$ cat config.mk
export PLATFORM = asap7
export DESIGN_NAME = alu_seq
export DESIGN_NICKNAME = d
export VERILOG_FILES = /design/src/rtl/alu_pkg.sv /design/src/rtl/alu_mul_iter.sv /design/src/rtl/alu_seq.sv
export SDC_FILE = /design/constraint.sdc
export NUM_CORES = 1
export LEC_CHECK = 0
export BUFFER_PORTS_ARGS = -buffer_cell BUFx2_ASAP7_75t_R
export CAP_MARGIN = 30
export CORE_MARGIN = 1
export CORE_UTILIZATION = 55
export CORNER = WC
export DETAILED_ROUTE_END_ITERATION = 7
export GPL_TIMING_DRIVEN = 0
export PLACE_DENSITY = 0.73
export SYNTH_ARGS = -nofsm -noshare
export SYNTH_HDL_FRONTEND = slang
export SYNTH_HIERARCHICAL = 1
export SYNTH_MINIMUM_KEEP_SIZE = 0
export SYNTH_SLANG_ARGS = --single-unit
export TNS_END_PERCENT = 20
$ cat constraint.sdc
# times in ps, capacitances in fF
create_clock -name clk -period 740 [get_ports clk]
set_input_delay 74 -clock clk [delete_from_list [all_inputs] [get_ports clk]]
set_output_delay 74 -clock clk [all_outputs]
set_load 5 [all_outputs]
$ cat src/rtl/alu_pkg.sv
// alu_pkg: opcode and FSM state types shared by the sequential ALU
package alu_pkg;

    typedef enum logic [3:0] {
        OP_AND = 4'b0000,
        OP_OR  = 4'b0001,
        OP_ADD = 4'b0010,
        OP_SUB = 4'b0110,
        OP_SLT = 4'b0111,
        OP_XOR = 4'b1000,
        OP_SLL = 4'b1001,
        OP_SRL = 4'b1010,
        OP_SRA = 4'b1011,
        OP_MUL = 4'b1100
    } alu_op_e;

    typedef enum logic {
        IDLE = 1'b0,
        MUL  = 1'b1
    } alu_state_e;

    function automatic logic is_reserved(input logic [3:0] op);
        return !(op inside {OP_AND, OP_OR, OP_ADD, OP_SUB, OP_SLT,
                            OP_XOR, OP_SLL, OP_SRL, OP_SRA, OP_MUL});
    endfunction

endpackage

$ cat src/rtl/alu_mul_iter.sv
// alu_mul_iter: shift-add multiplier, one multiplier bit per cycle, low WIDTH bits of a*b
//   clk, reset : clock, asynchronous active-high reset
//   start      : begin a multiply with a/b (ignored while busy)
//   a, b       : operands
//   done       : product valid; stays high until the next start
//   product    : low WIDTH bits of a*b
module alu_mul_iter #(
    parameter int WIDTH = 8
) (
    input  logic             clk,
    input  logic             reset,
    input  logic             start,
    input  logic [WIDTH-1:0] a,
    input  logic [WIDTH-1:0] b,
    output logic             done,
    output logic [WIDTH-1:0] product
);
    localparam int SHW = $clog2(WIDTH);

    logic [WIDTH-1:0] r_acc, r_mcand, r_mplier;
    logic [SHW-1:0]   r_cnt;
    logic             r_busy, r_done;

    // Bit 0 is folded into the start edge so WIDTH edges in total cover all bits.
    always_ff @(posedge clk or posedge reset) begin
        if (reset) begin
            r_acc    <= '0;
            r_mcand  <= '0;
            r_mplier <= '0;
            r_cnt    <= '0;
            r_busy   <= 1'b0;
            r_done   <= 1'b0;
        end else if (start && !r_busy) begin
            r_acc    <= b[0] ? a : '0;
            r_mcand  <= a << 1;
            r_mplier <= b >> 1;
            r_cnt    <= SHW'(1);
            r_busy   <= 1'b1;
            r_done   <= 1'b0;
        end else if (r_busy) begin
            if (r_mplier[0])
                r_acc <= r_acc + r_mcand;
            r_mcand  <= r_mcand << 1;
            r_mplier <= r_mplier >> 1;
            r_cnt    <= r_cnt + 1'b1;
            if (r_cnt == SHW'(WIDTH - 1)) begin
                r_busy <= 1'b0;
                r_done <= 1'b1;
            end
        end
    end

    assign done    = r_done;
    assign product = r_acc;

endmodule

$ cat src/rtl/alu_seq.sv
// alu_seq: handshaked ALU with registered result/flags and an iterative multiply
//   clk, reset          : clock, asynchronous active-high reset
//   in_valid/in_ready   : operation handshake (a, b, alucontrol sampled on transfer)
//   out_valid/out_ready : result handshake; result and flags held until consumed
//   result              : registered result
//   zero/negative       : derived from the registered result
//   carry/overflow      : ADD/SUB/SLT only, 0 otherwise
//   illegal             : accepted opcode was reserved
module alu_seq
    import alu_pkg::*;
#(
    parameter int WIDTH = 8
) (
    input  logic             clk,
    input  logic             reset,
    input  logic             in_valid,
    output logic             in_ready,
    input  logic [WIDTH-1:0] a,
    input  logic [WIDTH-1:0] b,
    input  logic [3:0]       alucontrol,
    output logic             out_valid,
    input  logic             out_ready,
    output logic [WIDTH-1:0] result,
    output logic             zero,
    output logic             carry,
    output logic             overflow,
    output logic             negative,
    output logic             illegal
);
    localparam int SHW = $clog2(WIDTH);

    alu_state_e       r_state;
    logic [WIDTH-1:0] r_result;
    logic             r_zero, r_carry, r_overflow, r_negative, r_illegal, r_out_valid;

    logic [WIDTH-1:0] w_binv, w_res, w_prod, w_ld_res;
    logic [WIDTH:0]   w_sum;
    logic [SHW-1:0]   w_sh;
    logic             w_ovf, w_arith, w_slot_free, w_accept, w_is_mul, w_mul_done;
    logic             w_load_single, w_load_mul, w_load;

    assign w_slot_free = !r_out_valid || out_ready;
    assign in_ready    = !reset && (r_state == IDLE) && w_slot_free;
    assign w_accept    = in_valid && in_ready;
    assign w_is_mul    = alucontrol == OP_MUL;

    // SUB and SLT share the inverted-b adder path, keyed on opcode bit 2.
    assign w_binv  = alucontrol[2] ? ~b : b;
    assign w_sum   = {1'b0, a} + {1'b0, w_binv} + {{WIDTH{1'b0}}, alucontrol[2]};
    assign w_ovf   = (a[WIDTH-1] == w_binv[WIDTH-1]) && (w_sum[WIDTH-1] != a[WIDTH-1]);
    assign w_arith = alucontrol inside {OP_ADD, OP_SUB, OP_SLT};
    assign w_sh    = b[SHW-1:0];

    always_comb begin
        w_res = '0;
        case (alu_op_e'(alucontrol))
            OP_AND:  w_res = a & b;
            OP_OR:   w_res = a | b;
            OP_ADD,
            OP_SUB:  w_res = w_sum[WIDTH-1:0];
            OP_SLT:  w_res = {{(WIDTH-1){1'b0}}, w_sum[WIDTH-1] ^ w_ovf};
            OP_XOR:  w_res = a ^ b;
            OP_SLL:  w_res = a << w_sh;
            OP_SRL:  w_res = a >> w_sh;
            OP_SRA:  w_res = $signed(a) >>> w_sh;
            default: w_res = '0;
        endcase
    end

    alu_mul_iter #(.WIDTH(WIDTH)) u_mul (
        .clk     (clk),
        .reset   (reset),
        .start   (w_accept && w_is_mul),
        .a       (a),
        .b       (b),
        .done    (w_mul_done),
        .product (w_prod)
    );

    // A finished product waits in MUL until the output slot can take it.
    assign w_load_single = w_accept && !w_is_mul;
    assign w_load_mul    = (r_state == MUL) && w_mul_done && w_slot_free;
    assign w_load        = w_load_single || w_load_mul;
    assign w_ld_res      = w_load_mul ? w_prod : w_res;

    always_ff @(posedge clk or posedge reset) begin
        if (reset) begin
            r_state     <= IDLE;
            r_result    <= '0;
            r_zero      <= 1'b0;
            r_carry     <= 1'b0;
            r_overflow  <= 1'b0;
            r_negative  <= 1'b0;
            r_illegal   <= 1'b0;
            r_out_valid <= 1'b0;
        end else begin
            if (w_load) begin
                r_result   <= w_ld_res;
                r_zero     <= w_ld_res == '0;
                r_negative <= w_ld_res[WIDTH-1];
                r_carry    <= w_load_single && w_arith && w_sum[WIDTH];
                r_overflow <= w_load_single && w_arith && w_ovf;
                r_illegal  <= w_load_single && is_reserved(alucontrol);
            end
            r_out_valid <= w_load || (r_out_valid && !out_ready);
            if (r_state == IDLE && w_accept && w_is_mul)
                r_state <= MUL;
            else if (w_load_mul)
                r_state <= IDLE;
        end
    end

    assign result    = r_result;
    assign zero      = r_zero;
    assign carry     = r_carry;
    assign overflow  = r_overflow;
    assign negative  = r_negative;
    assign illegal   = r_illegal;
    assign out_valid = r_out_valid;

endmodule

==> results by group, run 1 <==
Floorplan
  • Top Ports: 39
  • Initial Utilization: 0.566
  • Full die area: 164 sq um
  • Row count: 39
  • Width of the die: 12.8 um
  • Core ar.: 113 sq um
  • DIE HEIGHT: 12.8 um

Synth
  • Area of the mapped netlist: 64.1 sq um
  • Synth Instances: 533
  • Synth Register Bits: 41
  • Area leader, netlist: DFFASRHQNx1
  • Asr flop ratio synth: 1.00
  • Post-synthesis sequential area ratio: 0.243
  • Post-synth cell types: 48
  • Area share of the largest cell type after synthesis: 0.243
  • Main synth FF type: DFFASRHQNx1
  • Yosys warnings: 33
  • Top-count cell post-synth: INVx1
  • Top post-synthesis cells by area: DFFASRHQNx1, OA211x2, AO21x1
  • Synthesized area per cell: 0.120 sq um
  • Top cells by count, synth: INVx1, OA211x2, AO21x1, DFFASRHQNx1, NAND2x1

Place
  • IO buf count: 38
  • Area after DPL: 71.0 sq um
  • DP Cell Count: 689
  • Dpl hpwl: 1.22 mm
  • Post-Place Worst Slack: -33.8 ps
  • GPL Wtd Cong: 0.678

Global route
  • Largest net degree at the start of global routing: 17
  • GRT Util Overall: 0.113
  • Vias in the first global route: 4,833
  • First-pass GRT wire length: 2.40 mm
  • GRT overflow: 0

Clock network
  • # H-tree levels: 2
  • CTS resizes: 0
  • CTS sink cnt: 41
  • Clock slew at reported path FFs: 36 ps
  • Worst skew pair latency: 83 ps
  • CTS tree: done
  • Num CTS Buffers: 5
  • Clk buf depth: 2
  • Post-CTS Setup Inserts: 0
  • Post-CTS Hold Fix Bufs: 0
  • Root Buffer: BUFx4

Flow run
  • Max_cap viols: 0

Timing
  • Final hold violations: 0
  • Count of final setup violators: 0
  • Rel. slew slack: 0.429
  • Final worst slack: 45.8 ps
  • Final Skew: 5.21 ps
  • Worst Tran Pin Value: 183 ps
  • Final period util: 0.938
  • Final min period: 694 ps
  • Max Freq: 1440 MHz
  • Hold WS: 6.12 ps
  • RSZ-0062 raised after global routing: false
  • Final Max Tran Viols: 0

Power and ir drop
  • Pwr dens: 4670 nW/um^2
  • Pleak: 748 nW
  • IR drop worst, VDD: 3.01 mV
  • Pwr Total: 0.336 mW

Setup path
  • Setup crit end kind: flip-flop
  • Startpoint Class: input port
  • Crit Path Class: input port to flip-flop
  • Worst path arrival time: 749 ps
  • Worst Path Max Fanout: 10
  • Worst EP required: 795 ps

Route
  • M2 WL: 564 um
  • DRT Pass-1 Iters: 4
  • M4 WL: 193 um
  • Via density: 7.80
  • Vias post-DR: 5,435
  • Drt total wl: 1.54 mm
  • Routed Antenna Nets: 0
  • M3 wire len: 741 um
  • DRC marker count from the first detailed-route iteration: 180
  • Drt wl/cell: 2.21 um
  • Residual DRC: 0

Run status
  • Status: finished, final reports clean

Final layout
  • Fin nets: 644
  • Fillcell total: 657
  • Fraction of layout cells with a size suffix above 1: 0.375
  • Multi-input logic area: 41.8 sq um
  • Register area: 15.5 sq um
  • Area Overhead vs Synth: 12.2%
  • Ant diodes: 0
  • Fin area: 71.9 sq um
  • Non-Filler Instances: 697

Worst hold path
  • Hold Path Class: input port to flip-flop
[power breakdown]
| group | switching, mW | internal [mW] |
|---|---|---|
| Combinational | 0.103 | 0.0997 |
| Clock | 0.0174 | 0.0149 |
| Sequential | 0.0205 | 0.0800 |
[final timing paths]
check                                        from                 to  slack [ps]  cells after the start
worst max register to register          out_valid               zero         160                     11
worst max-delay path                         b[1]               zero          46                     15
min in group asynchronous                   reset   u_mul/r_mcand[5]           7                      2
worst min-delay path                    out_ready          out_valid           6                      2
max in group asynchronous                   reset  u_mul/r_mplier[4]         635                      3
worst min register to register  u_mul/r_mplier[4]  u_mul/r_mplier[3]          82                      1
[metrics by stage]
step	setup TNS, ps	util
detailed placement	-33.8	0.628
global route	0	0.635
global placement	-30.7	0.626
finish	0	0.635
CTS	0	0.635
floorplan	0	-
[routing by layer]
metal,global-route usage,vias to the layer above,part of all wire
M7,0,-,0
M1,-,2009,-
M4,0.0318,41,0.13
M2,0.276,2954,0.37
M5,0.0228,0,0.027
M3,0.222,431,0.48
M6,0,0,0
[critical path: stages]
cell     delay (ps)
BUFx2            32
BUFx6f           39
BUFx2            52
BUFx2            65
XNOR2x2          67
FAx1             56
OR2x2            51
MAJx2            42
AO21x1           32
OA21x2           34
AO32x1           49
AND3x1           42
AND4x1           46
AO32x1           38
BUFx3            26
[cell usage in the layout, fill, tap and decap left out, types with 3 or more instances in the layout]
cell type,synthesis,final
AOI22x1,4,4
OR4x1,7,7
AND2x2,17,17
AO32x1,14,14
BUFx2,31,69
AO21x1,41,41
AO221x1,3,3
BUFx4,0,5
XNOR2x2,13,13
NOR2x1,22,22
OR2x2,15,15
XOR2x2,7,7
INVx1,55,54
OR3x1,19,19
AOI21x1,24,24
AND3x1,24,24
AND4x1,7,7
INVx3,1,3
MAJx2,5,5
TIEHIx1,2,41
AO22x1,3,3
DFFASRHQNx1,41,41
OAI21x1,18,18
BUFx6f,6,6
OR5x1,3,3
OAI22x1,8,8
NOR3x1,3,3
AOI211x1,3,3
INVx2,3,4
BUFx3,9,9
NAND2x1,41,41
OA22x2,3,3
OA211x2,42,42
OA21x2,20,20
[registers in the layout, summed over array words and instances, names as in the netlist]
name,count
u_mul/done,1
u_mul/r_mplier,7
overflow,1
u_mul/r_cnt,3
u_mul/product,8
u_mul/r_mcand,7
carry,1
r_state,1
u_mul/r_busy,1
out_valid,1
illegal,1
zero,1
result,8
[logic make-up (layout without fill, tap and decap cells)]
kind of cell	count (synthesis)	in the layout	share of synthesized area
AOI/OAI and AO/OA	189	189	0.341
and+or+nand+nor	167	167	0.242
buffers and inverters	106	153	0.104
DFF	41	41	0.243
xor gates and xnor gates	21	21	0.0528
adders and majority gates	7	7	0.0166
other	2	41	0.00137
[area by class of cell]
type	count	share of cell area
plain buffers	47	0.0562
clock buffers	6	0.00994
clock inverters	2	0.00203
inverters	59	0.0371
multi-input cells	384	0.581
flip-flops and latches	41	0.216
well taps	78	0.0316
tie cells	41	0.0249
repair buffers	39	0.0414
No activity file was read; power rests on OpenSTA's default activity.
==> run 2: changes to the inputs <==
Settings changed: GPL_TIMING_DRIVEN 0 to default, SKIP_LAST_GASP from default to 1.
==> run 2 against run 1 <==
Compared with the run above:
- final area decreased by 5.2%
- total power down 4.7%
- sequential power grew 6%
- global-route usage fell by 0.18 points
- first-iteration DRC count down 21%
- register-to-register slack improved by 28 ps
- non-clock buffer count shrank 41
==> results by group, run 2 (same netlist as run 1, synthesis figures left out) <==
Place
  • Area after DPL: 67.4 sq um (was 71.0 sq um)
  • GPL Wtd Cong: 0.660 (was 0.678)
  • Dpl hpwl: 1.16 mm (was 1.22 mm)
  • IO buf count: 38 (unchanged)

Timing
  • Setup TNS: 0 ps (unchanged)
  • Worst Tran Pin Value: 250 ps (was 183 ps)
  • Final hold violations: 0 (unchanged)
  • Final Skew: 5.92 ps (was 5.21 ps)
  • Final Max Tran Viols: 0 (unchanged)
  • RSZ-0062 raised after global routing: false (unchanged)
  • Final min period: 552 ps (was 694 ps)
  • Final period util: 0.746 (was 0.938)
  • Count of final setup violators: 0 (unchanged)
  • Max Freq: 1810 MHz (was 1440 MHz)
  • Rel. slew slack: 0.220 (was 0.429)

Clock network
  • Clk buf depth: 2 (unchanged)
  • Post-CTS Hold Fix Bufs: 0 (unchanged)
  • Worst skew pair latency: 84 ps (was 83 ps)
  • # H-tree levels: 2 (unchanged)
  • Root Buffer: BUFx4 (unchanged)
  • Num CTS Buffers: 5 (unchanged)
  • CTS tree: done (unchanged)
  • CTS sink cnt: 41 (unchanged)
  • Post-CTS Setup Inserts: 0 (unchanged)
  • Clock slew at reported path FFs: 38 ps (was 36 ps)
  • CTS resizes: 0 (unchanged)

Power and ir drop
  • Pleak: 674 nW (was 748 nW)
  • IR drop worst, VDD: 2.60 mV (was 3.01 mV)
  • Pwr dens: 4690 nW/um^2 (was 4670 nW/um^2)
  • Pwr Total: 0.320 mW (was 0.336 mW)

Worst hold path
  • Hold Path Class: input port to flip-flop (unchanged)
  • Hold path cells: 2 (unchanged)

Flow run
  • Max_cap viols: 0 (unchanged)

Global route
  • Vias in the first global route: 4,731 (was 4,833)
  • Largest net degree at the start of global routing: 33 (was 17)
  • GRT overflow: 0 (unchanged)
  • First-pass GRT wire length: 2.37 mm (was 2.40 mm)
  • GRT Util Overall: 0.111 (was 0.113)

Setup path
  • Startpoint Class: flip-flop (was input port)
  • Worst R2R Path Depth: 8 (was 11)
  • Worst EP required: 801 ps (was 795 ps)
  • Worst path arrival time: 613 ps (was 749 ps)
  • Critical Path Max Stage Delay: 120 ps (was 67 ps)
  • Worst Path Max Fanout: 11 (was 10)
  • Crit Path Class: flip-flop to flip-flop (was input port to flip-flop)
  • CP max stage cell: DFFASRHQNx1 (was XNOR2x2)
  • Setup crit end kind: flip-flop (unchanged)
  • Crit-path cells: OAI21x1, NOR2x1, OR5x1, OR3x1, OAI22x1, OR3x2, AND4x1, AO32x1 (was BUFx2, BUFx6f, BUFx2, BUFx2, XNOR2x2, FAx1, OR2x2, MAJx2, AO21x1, OA21x2, AO32x1, AND3x1, AND4x1, AO32x1, BUFx3)

Floorplan
  • Row count: 39 (unchanged)
  • Top Ports: 39 (unchanged)
  • DIE HEIGHT: 12.8 um (unchanged)
  • Width of the die: 12.8 um (unchanged)
  • Core ar.: 113 sq um (unchanged)
  • Initial Utilization: 0.566 (unchanged)
  • Full die area: 164 sq um (unchanged)

Final layout
  • Final core occ: 0.603 (was 0.635)
  • Fin area: 68.2 sq um (was 71.9 sq um)
  • Fraction of layout cells with a size suffix above 1: 0.329 (was 0.375)
  • Commonest cells after routing, fill and taps aside: INVx1, OA211x2, BUFx2 (was BUFx2, INVx1, OA211x2)
  • Area Overhead vs Synth: 6.39% (was 12.2%)
  • Fin nets: 603 (was 644)
  • Commonest non-fill, non-tap cell in the layout: INVx1 (was BUFx2)
  • Fillcell total: 638 (was 657)
  • Ant diodes: 0 (unchanged)

Route
  • Routed Antenna Nets: 0 (unchanged)
  • Drt total wl: 1.51 mm (was 1.54 mm)
  • Vias post-DR: 5,301 (was 5,435)
  • Drt wl/cell: 2.31 um (was 2.21 um)
  • DRC marker count from the first detailed-route iteration: 142 (was 180)
  • DRT Pass-1 Iters: 6 (was 4)
  • Via density: 8.08 (was 7.80)
  • Residual DRC: 0 (unchanged)

Run status
  • Status: finished, final reports clean (unchanged)
run 2: power breakdown:
group | leakage, nW | switching (mW) | internal (mW)
sequential | 97.6 | 0.0269 | 0.0799
clock | 12.5 | 0.0195 | 0.0114
combinational | 563 | 0.0937 | 0.0880
run 2: path summary, 6_finish.rpt:
| path | startpoint | endpoint | slack, ps |
|---|---|---|---|
| hold reg to reg | u_mul/r_mplier[5] | u_mul/r_mplier[4] | 78 |
| min in group asynchronous | reset | result[4] | 31 |
| setup / recovery | out_valid | zero | 188 |
| setup reg to reg | out_valid | zero | 188 |
| max in group asynchronous | reset | u_mul/r_cnt[1] | 633 |
| hold / removal | out_ready | out_valid | 6 |
run 2: area by class of cell:
type / instances / area (sq um) / share of cell area
clock buffer: 5 / 0.510 / 0.00749
clock inverter: 3 / 0.262 / 0.00385
inverter: 59 / 2.65 / 0.0389
multi-input combinational: 384 / 41.8 / 0.612
sequential: 41 / 15.5 / 0.228
tap: 78 / 2.27 / 0.0334
tie: 41 / 1.79 / 0.0263
timing repair buffer: 45 / 3.38 / 0.0496
run 2: critical path, delay by kind of cell (launching register included):
family           cells  cell delay [ps]
flip-flops           1              120
AND/OR/NAND/NOR      5              298
AO/OA/AOI/OAI        3              111
run 2: metal layers:
| layer | part of all wire | wire length, um | GRT usage |
|---|---|---|---|
| M7 | 0 | 0 | 0 |
| M6 | 0 | 0 | 0 |
| M5 | 0.031 | 47 | 0.0256 |
| M4 | 0.11 | 172 | 0.0291 |
| M3 | 0.50 | 753 | 0.229 |
| M2 | 0.36 | 539 | 0.258 |
run 2: through the flow:
step	worst slack (ps)	hold slack, ps	cells
floorplan	59.0	66.5	572
global placement	118	79.6	648
global route	169	1.60	656
detailed placement	110	79.9	648
finish	188	5.64	656
CTS	188	4.00	656
==> run 3: changes to the inputs <==
Settings changed: ABC_AREA from default to 1.
Clock period 740 ps to 535 ps, I/O delays scaled along.
==> run 3 against run 2 <==
Compared with the run above:
- sequential share of layout area fell by 0.94 points
- critical endpoint is now u_mul/r_mplier[3]
- largest cell class unchanged
- clock power is 62% higher
- global-route usage is 0.60 points lower
- highest routed layer unchanged
==> results by group, run 3 <==
Clock network
  • CTS resizes: 0 (unchanged)
  • Clock slew at reported path FFs: 35 ps (was 38 ps)
  • Worst skew pair latency: 83 ps (was 84 ps)
  • # H-tree levels: 2 (unchanged)
  • CTS sink cnt: 41 (unchanged)
  • CTS tree: done (unchanged)
  • Root Buffer: BUFx4 (unchanged)
  • Post-CTS Hold Fix Bufs: 0 (unchanged)
  • Num CTS Buffers: 5 (unchanged)
  • Clk buf depth: 2 (unchanged)
  • Post-CTS Setup Inserts: 0 (unchanged)

Route
  • Routed Antenna Nets: 0 (unchanged)
  • Residual DRC: 0 (unchanged)
  • Via density: 6.91 (was 8.08)
  • M2 WL: 515 um (was 539 um)
  • DRC marker count from the first detailed-route iteration: 92 (was 142)
  • Drt total wl: 1.37 mm (was 1.51 mm)
  • M3 wire len: 662 um (was 753 um)
  • Vias post-DR: 4,881 (was 5,301)
  • DRT Pass-1 Iters: 6 (unchanged)
  • M4 WL: 152 um (was 172 um)
  • Drt wl/cell: 1.94 um (was 2.31 um)

Synth
  • Yosys warnings: 33 (unchanged)
  • Area of the mapped netlist: 64.7 sq um (was 64.1 sq um)
  • Area leader, netlist: DFFASRHQNx1 (unchanged)
  • Top-count cell post-synth: INVx1 (unchanged)
  • Post-synthesis sequential area ratio: 0.240 (was 0.243)
  • XOR/XNOR share of the synthesized area: 0.0358 (was 0.0528)
  • Simple-gate portion of the synthesized area: 0.341 (was 0.242)
  • Synth Register Bits: 41 (unchanged)
  • Top cells by count, synth: INVx1, NAND2x1, NOR2x1 (was INVx1, OA211x2, AO21x1, DFFASRHQNx1, NAND2x1)
  • Main combinational cell family by area after synthesis: simple AND/OR/NAND/NOR gates (was compound AO/OA/AOI/OAI gates)
  • Post-synth cell types: 42 (was 48)
  • Compound-cell area share of the yosys netlist: 0.263 (was 0.341)
  • Area share of the largest cell type after synthesis: 0.240 (was 0.243)
  • Asr flop ratio synth: 1.00 (unchanged)
  • Top post-synthesis cells by area: DFFASRHQNx1, NAND2x1, NOR2x1 (was DFFASRHQNx1, OA211x2, AO21x1)
  • Adder-Cell Fraction of Synth Area: 0.0104 (was 0.0166)
  • Main synth FF type: DFFASRHQNx1 (unchanged)
  • Synth Instances: 553 (was 533)
  • Synthesized area per cell: 0.117 sq um (was 0.120 sq um)

Worst hold path
  • Hold Path Sink: out_valid (unchanged)
  • Hold Path Class: input port to flip-flop (unchanged)
  • Worst Min Path Start: out_ready (unchanged)
  • Hold path cells: 3 (was 2)

Global route
  • First-pass GRT wire length: 2.25 mm (was 2.37 mm)
  • Largest net degree at the start of global routing: 20 (was 33)
  • Vias in the first global route: 4,539 (was 4,731)
  • GRT Util Overall: 0.105 (was 0.111)
  • GRT overflow: 0 (unchanged)

Setup path
  • Crit-path cells: INVx1, NOR2x1, AND2x2, AND3x1, BUFx2, NOR2x1, BUFx2, AO221x1 (was OAI21x1, NOR2x1, OR5x1, OR3x1, OAI22x1, OR3x2, AND4x1, AO32x1)
  • Worst Path Max Fanout: 9 (was 11)
  • Worst path arrival time: 525 ps (was 613 ps)
  • CP max stage cell: DFFASRHQNx1 (unchanged)
  • CP startpoint: r_state (was out_valid)
  • Family with the most delay on the worst path: simple AND/OR/NAND/NOR gates (unchanged)
  • Crit Path Class: flip-flop to flip-flop (unchanged)
  • Critical Path Max Stage Delay: 102 ps (was 120 ps)
  • WP buf/inv: 3 (was 0)
  • RR Endpoint: u_mul/r_mplier[3] (was zero)
  • Setup crit end kind: flip-flop (unchanged)
  • Reg2Reg Setup Slack: 65 ps (was 188 ps)
  • Worst EP required: 590 ps (was 801 ps)
  • Startpoint Class: flip-flop (unchanged)
  • Worst R2R Path Depth: 8 (unchanged)
  • Worst r2r src: r_state (was out_valid)

Power and ir drop
  • Pwr Total: 0.451 mW (was 0.320 mW)
  • IR drop worst, VDD: 5.50 mV (was 2.60 mV)
  • Pwr dens: 6350 nW/um^2 (was 4690 nW/um^2)
  • Pleak: 705 nW (was 674 nW)

Timing
  • Count of final setup violators: 0 (unchanged)
  • Worst Tran Pin Value: 197 ps (was 250 ps)
  • Max Freq: 2130 MHz (was 1810 MHz)
  • Final hold violations: 0 (unchanged)
  • Final period util: 0.879 (was 0.746)
  • Final min period: 470 ps (was 552 ps)
  • Hold WS: 8.90 ps (was 5.64 ps)
  • Setup TNS: 0 ps (unchanged)
  • Final Max Tran Viols: 0 (unchanged)
  • Rel. slew slack: 0.385 (was 0.220)
  • Final Skew: 5.62 ps (was 5.92 ps)
  • RSZ-0062 raised after global routing: false (unchanged)

Final layout
  • Area Overhead vs Synth: 9.89% (was 6.39%)
  • Ant diodes: 0 (unchanged)
  • Fillcell total: 627 (was 638)
  • Register area: 15.5 sq um (unchanged)
  • Multi-input logic area: 42.0 sq um (was 41.8 sq um)
  • Fraction of layout cells with a size suffix above 1: 0.226 (was 0.329)
  • Commonest non-fill, non-tap cell in the layout: INVx1 (unchanged)
  • Final core occ: 0.625 (was 0.603)
  • Fin nets: 653 (was 603)
  • Non-Filler Instances: 706 (was 656)
  • Commonest cells after routing, fill and taps aside: INVx1, NAND2x1, NOR2x1 (was INVx1, OA211x2, BUFx2)

Place
  • GPL Wtd Cong: 0.573 (was 0.660)
  • Dpl hpwl: 1.16 mm (about the same)
  • DP Cell Count: 698 (was 648)
  • IO buf count: 38 (unchanged)

Floorplan
  • Top Ports: 39 (unchanged)
  • Row count: 39 (unchanged)
  • Width of the die: 12.8 um (about the same)
  • DIE HEIGHT: 12.8 um (about the same)
  • Initial Utilization: 0.569 (was 0.566)
  • Full die area: 165 sq um (was 164 sq um)
  • Core ar.: 114 sq um (was 113 sq um)

Flow run
  • Max_cap viols: 0 (unchanged)

Run status
  • Status: finished, final reports clean (unchanged)
-- run 3: how the worst max path moves through the flow --
stage / to / cells past startpoint / slack [ps]
2_1_floorplan: zero / 13 / 44
3_3_place_gp: zero / 14 / 20
3_5_place_dp: zero / 14 / 12
4_1_cts: u_mul/r_mplier[3] / 8 / 70
5_1_grt: u_mul/r_mplier[3] / 8 / 44
6_report: u_mul/r_mplier[3] / 8 / 65
-- run 3: per-layer routing --
layer / track usage / up-vias / share of wire
M1: - / 1880 / -
M2: 0.261 / 2647 / 0.38
M3: 0.207 / 313 / 0.48
M4: 0.0184 / 41 / 0.11
M5: 0.0274 / 0 / 0.031
M6: 0 / 0 / 0
M7: 0 / - / 0
-- run 3: logic make-up after synthesis --
family	after synthesis
AOI/OAI and AO/OA	149
buffers and inverters	119
other	2
DFF	41
adders and majority gates	4
and+or+nand+nor	224
xor gates and xnor gates	14
-- run 3: where the power goes --
| group | switching (mW) | internal (mW) | leakage, nW |
|---|---|---|---|
| Sequential | 0.0233 | 0.105 | 90.8 |
| Combinational | 0.164 | 0.109 | 597 |
| Clock | 0.0233 | 0.0268 | 17.7 |
| Total | 0.210 | 0.240 | 705 |
-- run 3: layout make-up --
type	instances	area share
Multi-Input combinational cell	391	0.591
Inverter	91	0.0597
Timing Repair Buffer	56	0.0591
Sequential cell	41	0.219
Tap cell	78	0.0320
Tie cell	41	0.0252
Clock buffer	8	0.0139
-- run 3: tightest hold or removal path: stages --
cell and delay [ps]:
BUFx2 19, OR2x2 30, NAND2x1 14
-- run 3: stage by stage --
step / setup slack, ps / area (sq um)
floorplan: 44.5 / 66.4
global placement: 19.9 / 70.1
detailed placement: 12.1 / 70.1
CTS: 69.6 / 71.1
global route: 43.9 / 71.1
finish: 64.7 / 71.1
